--- src/rtl/pmc_pm_responder.sv ---
// pmc_pm_responder: pixel-matrix stand-in driven by the PMC control lines.
// Emulates a config shift chain, saturating per-pixel hit counters and a serial readout chain.
module pmc_pm_responder #(
    parameter int PIXELS    = 16,
    parameter int CNT_WIDTH = 8
) (
    input  logic              clk,
    input  logic              rst,
    input  logic [9:0]        pm_res,
    input  logic              pm_store,
    input  logic              pm_strobe,
    input  logic              pm_gate,
    input  logic              pm_sh_b,
    input  logic              pm_sh_a,
    input  logic              pm_clk_sh,
    input  logic              din,
    output logic              dout,
    output logic [PIXELS-1:0] cfg
);
    localparam int L = PIXELS * CNT_WIDTH;
    localparam int RES = 0, STORE = 1, STB = 2, GATE = 3, SHB = 4, SHA = 5, CSH = 6, DIN = 7;

    logic [7:0]           raw, s1, s2;
    logic                 sh_ev, st_ev, stb_ev;
    logic [1:0]           mode;
    logic [PIXELS-1:0]    sr;
    logic [L-1:0]         rd, cnt_flat;
    logic [CNT_WIDTH-1:0] cnt [PIXELS];
    logic                 unused_res;

    assign unused_res = ^pm_res[9:1];
    assign raw  = {din, pm_clk_sh, pm_sh_a, pm_sh_b, pm_gate, pm_strobe, pm_store, pm_res[0]};
    assign mode = {s1[SHB], s1[SHA]};
    assign dout = (mode == 2'b01) ? sr[PIXELS-1] : (mode == 2'b10) ? rd[L-1] : 1'b0;

    // pixel PIXELS-1 lands in the MSBs of the readout chain
    always_comb begin
        cnt_flat = '0;
        for (int i = 0; i < PIXELS; i++)
            cnt_flat[i*CNT_WIDTH +: CNT_WIDTH] = cnt[i];
    end

    // edges are registered so every action commits two clocks after the input rises
    always_ff @(posedge clk or posedge rst) begin
        if (rst) begin
            s1     <= '0;
            s2     <= '0;
            sh_ev  <= 1'b0;
            st_ev  <= 1'b0;
            stb_ev <= 1'b0;
            sr     <= '0;
            rd     <= '0;
            cfg    <= '0;
        end else begin
            s1     <= raw;
            s2     <= s1;
            sh_ev  <= s1[CSH] & ~s2[CSH];
            st_ev  <= s1[STORE] & ~s2[STORE];
            stb_ev <= s1[STB] & ~s2[STB];
            if (sh_ev && mode == 2'b01)
                sr <= {sr[PIXELS-2:0], s1[DIN]};
            if (sh_ev && mode == 2'b10)
                rd <= {rd[L-2:0], 1'b0};
            else if (sh_ev && mode == 2'b11)
                rd <= cnt_flat;
            if (st_ev)
                cfg <= sr;
        end
    end

    always_ff @(posedge clk or posedge rst) begin
        if (rst) begin
            for (int i = 0; i < PIXELS; i++)
                cnt[i] <= '0;
        end else begin
            for (int i = 0; i < PIXELS; i++)
                if (s1[RES])
                    cnt[i] <= '0;
                else if (stb_ev && s1[GATE] && cfg[i] && cnt[i] != {CNT_WIDTH{1'b1}})
                    cnt[i] <= cnt[i] + {{(CNT_WIDTH-1){1'b0}}, 1'b1};
        end
    end
endmodule

--- config.mk ---
export PLATFORM = asap7
export DESIGN_NAME = pmc_pm_responder
export DESIGN_NICKNAME = d
export VERILOG_FILES = /design/src/rtl/pmc_pm_responder.sv
export SDC_FILE = /design/constraint.sdc
export NUM_CORES = 1
export LEC_CHECK = 0
export BUFFER_PORTS_ARGS = -buffer_cell BUFx2_ASAP7_75t_R
export CAP_MARGIN = 40
export CORE_MARGIN = 2
export CORE_UTILIZATION = 58
export CORNER = BC
export CTS_BUF_LIST = BUFx4_ASAP7_75t_R
export CTS_CLUSTER_SIZE = 8
export DETAILED_ROUTE_END_ITERATION = 10
export GPL_TIMING_DRIVEN = 0
export PLACE_DENSITY = 0.8
export SETUP_SLACK_MARGIN = 15.0
export SKIP_CTS_REPAIR_TIMING = 1
export SYNTH_ARGS = -nofsm -noshare
export SYNTH_HDL_FRONTEND = slang
export SYNTH_SLANG_ARGS = --single-unit
--- constraint.sdc ---
# times in ps, capacitances in fF
create_clock -name clk -period 722 [get_ports clk]
set_input_delay 216.6 -clock clk [delete_from_list [all_inputs] [get_ports clk]]
set_output_delay 216.6 -clock clk [all_outputs]
set_load 5 [all_outputs]
==> results of run 1 <==
through the flow:
stage / power, W / hold slack [ps] / std cells / cell area, um^2 / setup WS (ps)
after floorplan: 0.000750 / 32.0 / 1857 / 240 / 221
after global placement: 0.000787 / 32.8 / 2027 / 246 / 107
after detailed placement: 0.000788 / 33.1 / 2030 / 247 / 314
after CTS: 0.00126 / 32.3 / 2115 / 256 / 232
after global routing: 0.00129 / 33.1 / 2115 / 256 / 223
final: 0.00126 / 31.6 / 2115 / 256 / 236
critical path: stages, from the launching register on:
cell	delay (ps)
DFFASRHQNx1_ASAP7_75t_R	40
BUFx3_ASAP7_75t_R	21
INVx2_ASAP7_75t_R	15
BUFx3_ASAP7_75t_R	26
BUFx2_ASAP7_75t_R	28
OR3x1_ASAP7_75t_R	24
NAND2x1_ASAP7_75t_R	11
BUFx2_ASAP7_75t_R	21
per-layer routing:
| metal | wire length (um) | up-vias | track usage [%] |
|---|---|---|---|
| M7 | 0 | - | 0 |
| M6 | 0 | 0 | 0 |
| M5 | 90 | 0 | 1.66 |
| M4 | 600 | 110 | 2.23 |
| M3 | 2270 | 1158 | 19.6 |
| M2 | 1550 | 8845 | 23.3 |
| M1 | - | 5764 | - |
layout make-up:
class                   count  share of cell area, %
plain buffers             126                   3.95
clock buffers              73                   2.91
clock inverters            12                  0.279
inverters                 213                   3.68
multi-input cells         914                   36.5
flip-flops and latches    302                   44.8
well taps                 144                   1.64
tie cells                 302                   5.17
repair buffers             29                   1.12
cell families after synthesis:
| kind of cell | after synthesis | share of synthesized area, % |
|---|---|---|
| simple gates | 436 | 18.3 |
| other cells | 1 | 0.0193 |
| buf+inv | 339 | 8.55 |
| xor+xnor | 9 | 0.635 |
| flops | 302 | 50.4 |
| compound gates | 469 | 22.1 |
layout by cell type, fill, tap and decap left out, types with 4 or more instances in the layout:
cell type | netlist | routed
BUFx4_ASAP7_75t_R | 0 | 73
AOI211x1_ASAP7_75t_R | 4 | 4
NOR2x1_ASAP7_75t_R | 16 | 16
OA21x2_ASAP7_75t_R | 36 | 36
AO21x1_ASAP7_75t_R | 144 | 144
TIEHIx1_ASAP7_75t_R | 1 | 302
OR5x1_ASAP7_75t_R | 19 | 19
BUFx3_ASAP7_75t_R | 18 | 18
DFFASRHQNx1_ASAP7_75t_R | 302 | 302
NAND2x1_ASAP7_75t_R | 175 | 175
NOR3x1_ASAP7_75t_R | 25 | 25
OAI21x1_ASAP7_75t_R | 81 | 81
OR3x1_ASAP7_75t_R | 71 | 71
AOI21x1_ASAP7_75t_R | 42 | 42
OR4x1_ASAP7_75t_R | 51 | 51
AND3x1_ASAP7_75t_R | 39 | 39
INVx1_ASAP7_75t_R | 212 | 211
INVx2_ASAP7_75t_R | 1 | 12
OA211x2_ASAP7_75t_R | 162 | 162
BUFx6f_ASAP7_75t_R | 7 | 7
XNOR2x2_ASAP7_75t_R | 6 | 6
AND3x2_ASAP7_75t_R | 5 | 5
BUFx2_ASAP7_75t_R | 98 | 124
AND2x2_ASAP7_75t_R | 11 | 11
OR2x2_ASAP7_75t_R | 16 | 16
report_power, final:
group	total [W]	internal, W	switching (W)
logic	0.000231	0.0000905	0.000140
registers	0.000550	0.000509	0.0000407
clock network	0.000475	0.000243	0.000232
total	0.00126	0.000843	0.000413
path summary, 6_finish.rpt:
path                       startpoint  endpoint  cells after the start
max in group asynchronous         rst    cnt[8]                      4
hold reg to reg                 s1[1]     s2[1]                      1
setup / recovery                s1[5]      dout                      7
setup reg to reg                s1[3]  cnt[109]                      6
min in group asynchronous         rst   cnt[75]                      2
hold / removal                  s1[1]     s2[1]                      1
state kept, by name, summed over array words and instances, names as in the netlist:
name / count
stb_ev: 1
s1: 8
sr: 16
s2: 3
sh_ev: 1
st_ev: 1
rd: 128
cnt: 128
cfg: 16
==> metrics.log, run 1 <==
[metrics] initial core utilization: about three fifths
[metrics] most frequently used cell type in the post-synthesis netlist: DFFASRHQNx1_ASAP7_75t_R
[metrics] slew of the pin with the lowest slew margin: 186 ps
[metrics] worst IR drop on VDD: between 1 and 1.5 mV
[metrics] fin crit share: a little under 70%
[metrics] type of element launching the critical path: register
[metrics] max-slew violation count: 0
[metrics] area share of the largest cell type after synthesis: 50.4%
[metrics] final routed wirelength across all metal layers: between 4 and 5 mm
[metrics] post-synthesis cell count: between 1,500 and 2,000
[metrics] global route overflow: 0
[metrics] detailed placement HPWL: between 3 and 4 mm
[metrics] area enclosed by the die boundary: 566 um^2
[metrics] pin count of the biggest net entering global routing: 91
[metrics] clock buffers created by TritonCTS: 51
[metrics] global placer's final weighted congestion: approximately 0.57
[metrics] y dimension of the die: around 24 um
[metrics] post-route DRC violation count: 0
[metrics] clock tree from TritonCTS: built
[metrics] f_max: about 2100 MHz
[metrics] multi-input gate area in the final layout: about 93 um^2
[metrics] number of iterations in the first detailed-routing pass: 6
[metrics] final-stage net count: a little under 2,000
[metrics] overall fraction of global-route tracks in use: roughly a tenth
[metrics] Period minus WS final: 486 ps
[metrics] Filler Cell Count: 2,039
[metrics] count of nets left with antenna violations after detail routing: 0
[metrics] core utilization of the finished layout: between 60 and 70%
[metrics] Max clock buf depth: 3
[metrics] Worst Setup End Kind: output port
[metrics] CTS Sinks: 302
[metrics] final hold violation count: 0
[metrics] global-route wire length before repair: a little over 7 mm
[metrics] floorplan row count: 72
[metrics] Layout Area Growth over Synthesis: 12.5%
[metrics] Iteration-0 DRC Markers: between 500 and 600
[metrics] ports placed on the boundary: 36
[metrics] CP Class: register to output port
[metrics] Clock transition at path regs: between 10 and 15 ps
[metrics] setup slack, reg-to-reg: around 500 ps
[metrics] fraction of the yosys area taken by sequential cells: 50.4%
[metrics] RSZ-0062 raised after global routing: no
[metrics] Max FO, Critical Path: 10
[metrics] insertion delay to the later sink of the worst-skew pair: approximately 76 ps
[metrics] ranking of synthesized cells by area: DFFASRHQNx1_ASAP7_75t_R 50%, OA211x2_ASAP7_75t_R 8.3%, NAND2x1_ASAP7_75t_R 6.7%
[metrics] CP required: about 510 ps
[metrics] power density of the placed cells: 4910 mW/mm^2
[metrics] top cell types by occurrence after synthesis: 302 x DFFASRHQNx1_ASAP7_75t_R, 212 x INVx1_ASAP7_75t_R, 175 x NAND2x1_ASAP7_75t_R
[metrics] Most used DFF post-synth: DFFASRHQNx1_ASAP7_75t_R
[metrics] Die X: 23.8 um
[metrics] Yosys Warn Count: 1
[metrics] vias in the first global route: roughly 14,000
[metrics] CTS Root Cell: BUFx4_ASAP7_75t_R
[metrics] clock skew: 4.82 ps
[metrics] total standard cell area after synthesis: 227 um^2
[metrics] area of the placeable core: 383 um^2
[metrics] DR WL/cell: 2.13 um
[metrics] vias per inst: approximately 7.5
[metrics] Netlist cell types: 30
[metrics] data arrival at the endpoint of the critical path: 270 ps
[metrics] reported leakage power: around 120 nW
[metrics] asr flop ratio synth: 100%
[metrics] Seq. cell area: roughly 110 um^2
[metrics] number of buffer cells added on primary ports: 26
[metrics] synthesized flop and latch total: roughly 300
[metrics] path category of the worst min-delay check: register to register
[metrics] number of setup violations in the final report: 0
[metrics] number of diodes added for antenna fixing: 0
[metrics] # H-tree levels: 2
[metrics] mean instance size in the synthesized netlist: 0.146 um^2
[metrics] sum of negative setup slack: 0 ps
[metrics] max cap viols: 0
[metrics] library cell occupying the most area in the post-synthesis netlist: DFFASRHQNx1_ASAP7_75t_R
[metrics] outcome: completed
[metrics] worst max-slew margin expressed relative to the limit: between 40% and 50%
[metrics] share of cells above drive strength 1: 24.7%
[metrics] count of vias placed by the detailed router: approximately 16,000
No activity file was read; power rests on OpenSTA's default activity.
==> inputs of run 2 (changes only) <==
--- a/config.mk
+++ b/config.mk
@@ -8,13 +8,13 @@
 export BUFFER_PORTS_ARGS = -buffer_cell BUFx2_ASAP7_75t_R
 export CAP_MARGIN = 40
 export CORE_MARGIN = 2
-export CORE_UTILIZATION = 58
+export CORE_UTILIZATION = 60
 export CORNER = BC
 export CTS_BUF_LIST = BUFx4_ASAP7_75t_R
 export CTS_CLUSTER_SIZE = 8
 export DETAILED_ROUTE_END_ITERATION = 10
 export GPL_TIMING_DRIVEN = 0
-export PLACE_DENSITY = 0.8
+export PLACE_DENSITY = 0.79
 export SETUP_SLACK_MARGIN = 15.0
 export SKIP_CTS_REPAIR_TIMING = 1
 export SYNTH_ARGS = -nofsm -noshare
==> constraint.sdc (replaced) <==
# times in ps, capacitances in fF
create_clock -name clk -period 470 [get_ports clk]
set_input_delay 141 -clock clk [delete_from_list [all_inputs] [get_ports clk]]
set_output_delay 141 -clock clk [all_outputs]
set_load 5 [all_outputs]
==> run 2 against run 1 <==
Routed wire length fell by 0.31%. Largest cell class unchanged. Critical path type unchanged. Clock power up 50%. Clock skew increased by 0.48 ps. Total power increased by 52%. Via count shrank 0.11%.
==> metrics.log, run 2 (synthesized netlist as in run 1, its figures left out) <==
[metrics] vias in the first global route: 14,100 (unchanged)
[metrics] final-stage net count: 1,958 (unchanged)
[metrics] Top Registers: cnt: 128 flops, rd: 128 flops
[metrics] reported leakage power: 118 nW (-0.14%)
[metrics] f_max: about 2400 MHz
[metrics] count of nets left with antenna violations after detail routing: 0 (unchanged)
[metrics] worst IR drop on VDD: 2.16 mV (+56%)
[metrics] vias per inst: 7.51 (about the same)
[metrics] power density of the placed cells: 7490 mW/mm^2 (+52%)
[metrics] Iteration-0 DRC Markers: 551 (-3.7%)
[metrics] path category of the worst min-delay check: register to register
[metrics] insertion delay to the later sink of the worst-skew pair: 76 ps (about the same)
[metrics] slew of the pin with the lowest slew margin: 237 ps (+50.6 ps)
[metrics] Min-Delay Path Depth: 1 (unchanged)
[metrics] worst-case reg-to-reg path depth: 6 (unchanged)
[metrics] ports placed on the boundary: 36 (unchanged)
[metrics] final hold violation count: 0 (unchanged)
[metrics] type of element launching the critical path: register
[metrics] number of buffer cells added on primary ports: 26 (unchanged)
[metrics] Max FO, Critical Path: 10 (unchanged)
[metrics] Max clock buf depth: 3 (unchanged)
[metrics] placed cells: 2,028 (-0.099%)
[metrics] data arrival at the endpoint of the critical path: 271 ps (about the same)
[metrics] area enclosed by the die boundary: 550 um^2 (-2.8%)
[metrics] fin crit share: just under 90%
[metrics] Period minus WS final: a little over 400 ps
[metrics] clock skew: 5.31 ps (+0.482 ps)
[metrics] clock tree from TritonCTS: built
[metrics] Top Usage Layer GRT: M2
[metrics] pin count of the biggest net entering global routing: 92 (+1.1%)
[metrics] sum of negative setup slack: 0 ps (unchanged)
[metrics] post-route DRC violation count: 0 (unchanged)
[metrics] share of cells above drive strength 1: 24.7% (-0.038 points)
[metrics] global placer's final weighted congestion: 0.576 (+1.6%)
[metrics] area of the placeable core: 372 um^2 (-3.0%)
[metrics] DR WL/cell: 2.13 um (-0.17%)
[metrics] Layout Area Growth over Synthesis: 12.4% (about the same)
[metrics] most frequent cells in the layout: 302 x DFFASRHQNx1_ASAP7_75t_R, 302 x TIEHIx1_ASAP7_75t_R, 211 x INVx1_ASAP7_75t_R, 175 x NAND2x1_ASAP7_75t_R, 162 x OA211x2_ASAP7_75t_R
[metrics] Clock transition at path regs: 13 ps (about the same)
[metrics] outcome: completed
[metrics] initial core utilization: 61.1% (+1.8 points)
[metrics] clock buffers created by TritonCTS: 51 (unchanged)
[metrics] number of diodes added for antenna fixing: 0 (unchanged)
[metrics] # H-tree levels: 2 (unchanged)
[metrics] CTS Root Cell: BUFx4_ASAP7_75t_R
[metrics] count of vias placed by the detailed router: 15,900 (-0.11%)
[metrics] floorplan row count: 71 (-1.4%)
[metrics] core utilization of the finished layout: 68.7% (+2.0 points)
[metrics] M3 track demand over resource: 19.7% (+0.094 points)
[metrics] Worst Setup End Kind: output port
[metrics] CP Class: register to output port
[metrics] number of standard cells in the final layout excluding fillers: 2,112 (-0.14%)
[metrics] final routed wirelength across all metal layers: 4.50 mm (-0.31%)
[metrics] y dimension of the die: 23.5 um (-1.4%)
[metrics] detailed placement HPWL: 3.06 mm (about the same)
[metrics] worst max-slew margin expressed relative to the limit: 26.0% (-16 points)
[metrics] max cap viols: 0 (unchanged)
[metrics] Die X: 23.5 um (-1.4%)
[metrics] global route overflow: 0 (unchanged)
[metrics] CTS Sinks: 302 (unchanged)
[metrics] RSZ-0062 raised after global routing: no
[metrics] number of setup violations in the final report: 0 (unchanged)
[metrics] max-slew violation count: 0 (unchanged)
[metrics] number of iterations in the first detailed-routing pass: 4 (-2)
[metrics] CP required: 329 ps (-176 ps)
[metrics] GR M2 Demand/Resource: 23.7% (+0.43 points)
[metrics] overall fraction of global-route tracks in use: 9.65% (+0.097 points)
[metrics] global-route track usage on M4: 1.65% (-0.59 points)
[metrics] global-route wire length before repair: 7.13 mm (-0.45%)
==> run 2: metal layers <==
| layer | part of all wire, % | wire length (um) |
|---|---|---|
| M2 | 35 | 1580 |
| M3 | 50 | 2240 |
| M4 | 12 | 556 |
| M5 | 2.7 | 122 |
| M6 | 0 | 0 |
| M7 | 0 | 0 |
==> run 2: worst max-delay path: stages, from the launching register on <==
cell                     delay (ps)
DFFASRHQNx1_ASAP7_75t_R          40
BUFx3_ASAP7_75t_R                21
INVx2_ASAP7_75t_R                18
BUFx3_ASAP7_75t_R                27
BUFx2_ASAP7_75t_R                28
OR3x1_ASAP7_75t_R                24
NAND2x1_ASAP7_75t_R              10
BUFx2_ASAP7_75t_R                20
==> run 2: stage by stage <==
step / power, W / worst slack, ps / area, um^2 / hold WS, ps
final: 0.00191 / 58.2 / 255 / 32.8
after detailed placement: 0.00121 / 137 / 247 / 32.8
after CTS: 0.00192 / 55.2 / 255 / 32.9
after global placement: 0.00121 / -69.3 / 246 / 32.5
after floorplan: 0.00115 / 44.4 / 240 / 32.0
after global routing: 0.00198 / 44.1 / 255 / 34.1
==> run 2: layout make-up <==
type / instances / area [um^2]
fillers: 1983 / 116
flip-flops and latches: 302 / 114
multi-input cells: 914 / 93.3
tie cells: 302 / 13.2
plain buffers: 126 / 10.1
inverters: 213 / 9.40
clock buffers: 70 / 7.14
well taps: 142 / 4.14
repair buffers: 29 / 2.86
clock inverters: 14 / 0.831
==> run 2: final timing paths <==
| kind | from | to | slack [ps] |
|---|---|---|---|
| min in group asynchronous | rst | rd[51] | 74 |
| setup reg to reg | s1[3] | cnt[109] | 250 |
| hold reg to reg | s1[6] | s2[6] | 33 |
| hold / removal | s1[6] | s2[6] | 33 |
| max in group asynchronous | rst | cnt[13] | 266 |
| setup / recovery | s1[5] | dout | 58 |
==> run 2: power by group <==
part           leakage, nW  internal, W  switching [W]
Sequential            32.3     0.000782      0.0000626
Clock                 5.80     0.000360       0.000354
Combinational         80.0     0.000139       0.000215
Total                  118      0.00128       0.000632
==> inputs of run 3 (changes only) <==
--- a/config.mk
+++ b/config.mk
@@ -10,7 +10,6 @@
 export CORE_MARGIN = 2
 export CORE_UTILIZATION = 60
 export CORNER = BC
-export CTS_BUF_LIST = BUFx4_ASAP7_75t_R
 export CTS_CLUSTER_SIZE = 8
 export DETAILED_ROUTE_END_ITERATION = 10
 export GPL_TIMING_DRIVEN = 0
==> run 3 against run 2 <==
Count of clock-buffer cells in the layout down 24. Clock power increased by 4.6%. Combinational power about the same. Total power up 1.9%. Flip-flop and latch count did not move. Highest routed layer is now M6.
==> metrics.log, run 3 (synthesized netlist as in run 1, its figures left out) <==
[metrics] end of the worst register-to-register path: cnt[101]
[metrics] Iteration-0 DRC Markers: 497 (-9.8%)
[metrics] slew of the pin with the lowest slew margin: 229 ps (-7.72 ps)
[metrics] # H-tree levels: 2 (unchanged)
[metrics] net switching fraction of the power: 31.1% (-1.9 points)
[metrics] global placer's final weighted congestion: 0.576 (unchanged)
[metrics] global route overflow: 0 (unchanged)
[metrics] count of nets left with antenna violations after detail routing: 0 (unchanged)
[metrics] worst-case reg-to-reg path depth: 6 (unchanged)
[metrics] f_max: 2440 MHz (+0.57%)
[metrics] power dissipated by switching net loads: 0.000607 W (-4.0%)
[metrics] Min-Delay Path Depth: 1 (unchanged)
[metrics] vias in the first global route: 14,000 (-0.46%)
[metrics] clock skew: 4.68 ps (-0.626 ps)
[metrics] Layout Area Growth over Synthesis: 12.3%
[metrics] area enclosed by the die boundary: 550 um^2 (unchanged)
[metrics] post-route DRC violation count: 0 (unchanged)
[metrics] clock tree from TritonCTS: built
[metrics] global-route wire length before repair: 7.12 mm (-0.18%)
[metrics] final routed wirelength across all metal layers: 4.49 mm (-0.20%)
[metrics] final-stage net count: 1,950 (-0.41%)
[metrics] Filler Cell Count: 1,954 (-1.5%)
[metrics] Worst Setup End Kind: output port
[metrics] detailed placement HPWL: 3.06 mm (unchanged)
[metrics] insertion delay to the later sink of the worst-skew pair: 74 ps (-2 ps)
[metrics] data arrival at the endpoint of the critical path: 268 ps (-2 ps)
[metrics] pin count of the biggest net entering global routing: 92 (unchanged)
[metrics] worst max-slew margin expressed relative to the limit: 28.4% (+2.4 points)
[metrics] Clock transition at path regs: 10 ps (-3 ps)
[metrics] clock power share: 38.3% (+1.0 points)
[metrics] number of buffer cells added on primary ports: 26 (unchanged)
[metrics] overall fraction of global-route tracks in use: 9.66% (about the same)
[metrics] most frequent cells in the layout: 302 x DFFASRHQNx1_ASAP7_75t_R, 302 x TIEHIx1_ASAP7_75t_R, 211 x INVx1_ASAP7_75t_R, 175 x NAND2x1_ASAP7_75t_R, 162 x OA211x2_ASAP7_75t_R
[metrics] power density of the placed cells: 7640 mW/mm^2 (+2.0%)
[metrics] max-slew violation count: 0 (unchanged)
[metrics] uppermost routed layer: M6
[metrics] Largest stage delay, worst path: 39 ps (about the same)
[metrics] reported leakage power: 119 nW (+0.70%)
[metrics] portion of total power attributed to sequential cells: 43.5% (-0.7 points)
[metrics] area of the placeable core: 372 um^2 (unchanged)
[metrics] initial core utilization: 61.1% (unchanged)
[metrics] Max FO, Critical Path: 10 (unchanged)
[metrics] number of diodes added for antenna fixing: 0 (unchanged)
[metrics] vias per inst: 7.58 (+0.96%)
[metrics] clock buffers created by TritonCTS: 43 (-16%)
[metrics] fin crit share: 87.1% (-0.50 points)
[metrics] y dimension of the die: 23.5 um (unchanged)
[metrics] Max clock buf depth: 3 (unchanged)
[metrics] ports placed on the boundary: 36 (unchanged)
[metrics] number of setup violations in the final report: 0 (unchanged)
[metrics] worst IR drop on VDD: 2.36 mV (+9.6%)
[metrics] RSZ-0062 raised after global routing: no
[metrics] type of element launching the critical path: register
[metrics] max cap viols: 0 (unchanged)
[metrics] Die X: 23.5 um (unchanged)
[metrics] outcome: completed
[metrics] startpoint of the most critical register-to-register path: s1[3]
[metrics] share of cells above drive strength 1: 23.2% (-1.5 points)
[metrics] worst hold margin: 33.2 ps (+0.334 ps)
[metrics] total power draw: 0.00195 W (+1.9%)
[metrics] list of cells traversed by the critical path: BUFx3 > INVx2 > BUFx3 > BUFx2 > OR3x1 > NAND2x1 > BUFx2
[metrics] WHS Endpoint: s2[6]
[metrics] final hold violation count: 0 (unchanged)
[metrics] Top Registers: cnt: 128 flops, rd: 128 flops
[metrics] Slowest-stage cell, CP: DFFASRHQNx1_ASAP7_75t_R
[metrics] setup slack, reg-to-reg: 251 ps (about the same)
[metrics] Routed M3 length: 2.24 mm (-0.22%)
[metrics] Period minus WS final: 409 ps (-2.33 ps)
[metrics] CP Class: register to output port
[metrics] combinational share of power: 18.2% (-0.3 points)
[metrics] CP required: 329 ps (about the same)
[metrics] number of iterations in the first detailed-routing pass: 4 (unchanged)
[metrics] CTS Sinks: 302 (unchanged)
[metrics] count of vias placed by the detailed router: 15,700 (-0.86%)
[metrics] internal power summed over all cells: 0.00134 W (+4.7%)
[metrics] floorplan row count: 71 (unchanged)
[metrics] Detail Route M4 WL: 540 um (-2.9%)
[metrics] CTS Root Cell: BUFx4_ASAP7_75t_R
[metrics] path category of the worst min-delay check: register to register
[metrics] DR WL/cell: 2.16 um (+1.6%)
[metrics] critical hold path startpoint: s1[6]
[metrics] M2 wire length: 1.59 mm (+0.95%)
run 3: changes by cell type in the layout (fill, tap and decap cells not counted):
cell               previous run  this run
BUFx4_ASAP7_75t_R            70         5
BUFx8_ASAP7_75t_R             0        41
INVx2_ASAP7_75t_R            14         1
INVx3_ASAP7_75t_R             1         0
run 3: routing by layer:
metal / global-route usage, % / vias up
M7: 0 / -
M6: 0 / 0
M5: 2.17 / 2
M4: 1.53 / 108
M3: 19.7 / 1065
M2: 23.8 / 8831
M1: - / 5717
run 3: how the worst max path moves through the flow:
| stage | depth (start not counted) | endpoint | start |
|---|---|---|---|
| finish | 7 | dout | s1[5] |
| global route | 7 | dout | s1[5] |
| global placement | 2 | rd[120] | rst |
| detailed placement | 7 | dout | s1[5] |
| floorplan | 1 | cfg[0] | rst |
| CTS | 7 | dout | s1[5] |
run 3: layout make-up:
| class | instances | area (um^2) | area share, % |
|---|---|---|---|
| flip-flops and latches | 302 | 114 | 44.9 |
| inverters | 213 | 9.40 | 3.69 |
| multi-input cells | 914 | 93.3 | 36.6 |
| plain buffers | 126 | 10.1 | 3.95 |
| clock buffers | 46 | 7.68 | 3.01 |
| repair buffers | 29 | 2.86 | 1.12 |
| well taps | 142 | 4.14 | 1.62 |
| tie cells | 302 | 13.2 | 5.18 |
run 3: critical path, delay by kind of cell, from the launching register on:
| family | cells | cell delay (ps) |
|---|---|---|
| and+or+nand+nor | 2 | 34 |
| DFF | 1 | 39 |
| buffers and inverters | 5 | 113 |
run 3: per-stage QoR:
stage / instances / utilization (%) / setup TNS (ps) / setup WS (ps) / instance area, um^2
2_1_floorplan: 1857 / - / 0 / 44.4 / 240
5_1_grt: 2074 / 68.6 / 0 / 46.9 / 255
4_1_cts: 2074 / 68.6 / 0 / 57.3 / 255
6_report: 2074 / 68.6 / 0 / 60.5 / 255
3_5_place_dp: 2028 / 66.6 / 0 / 137 / 247
3_3_place_gp: 2025 / 66.3 / -14589 / -69.3 / 246
run 3: power groups by stage:
stage | Combinational [W] | Sequential (W) | Clock (W)
2_1_floorplan | 0.000297 | 0.000854 | 0
3_3_place_gp | 0.000344 | 0.000865 | 0
3_5_place_dp | 0.000352 | 0.000859 | 0
4_1_cts | 0.000353 | 0.000847 | 0.000754
5_1_grt | 0.000373 | 0.000852 | 0.000789
6_report | 0.000354 | 0.000847 | 0.000747
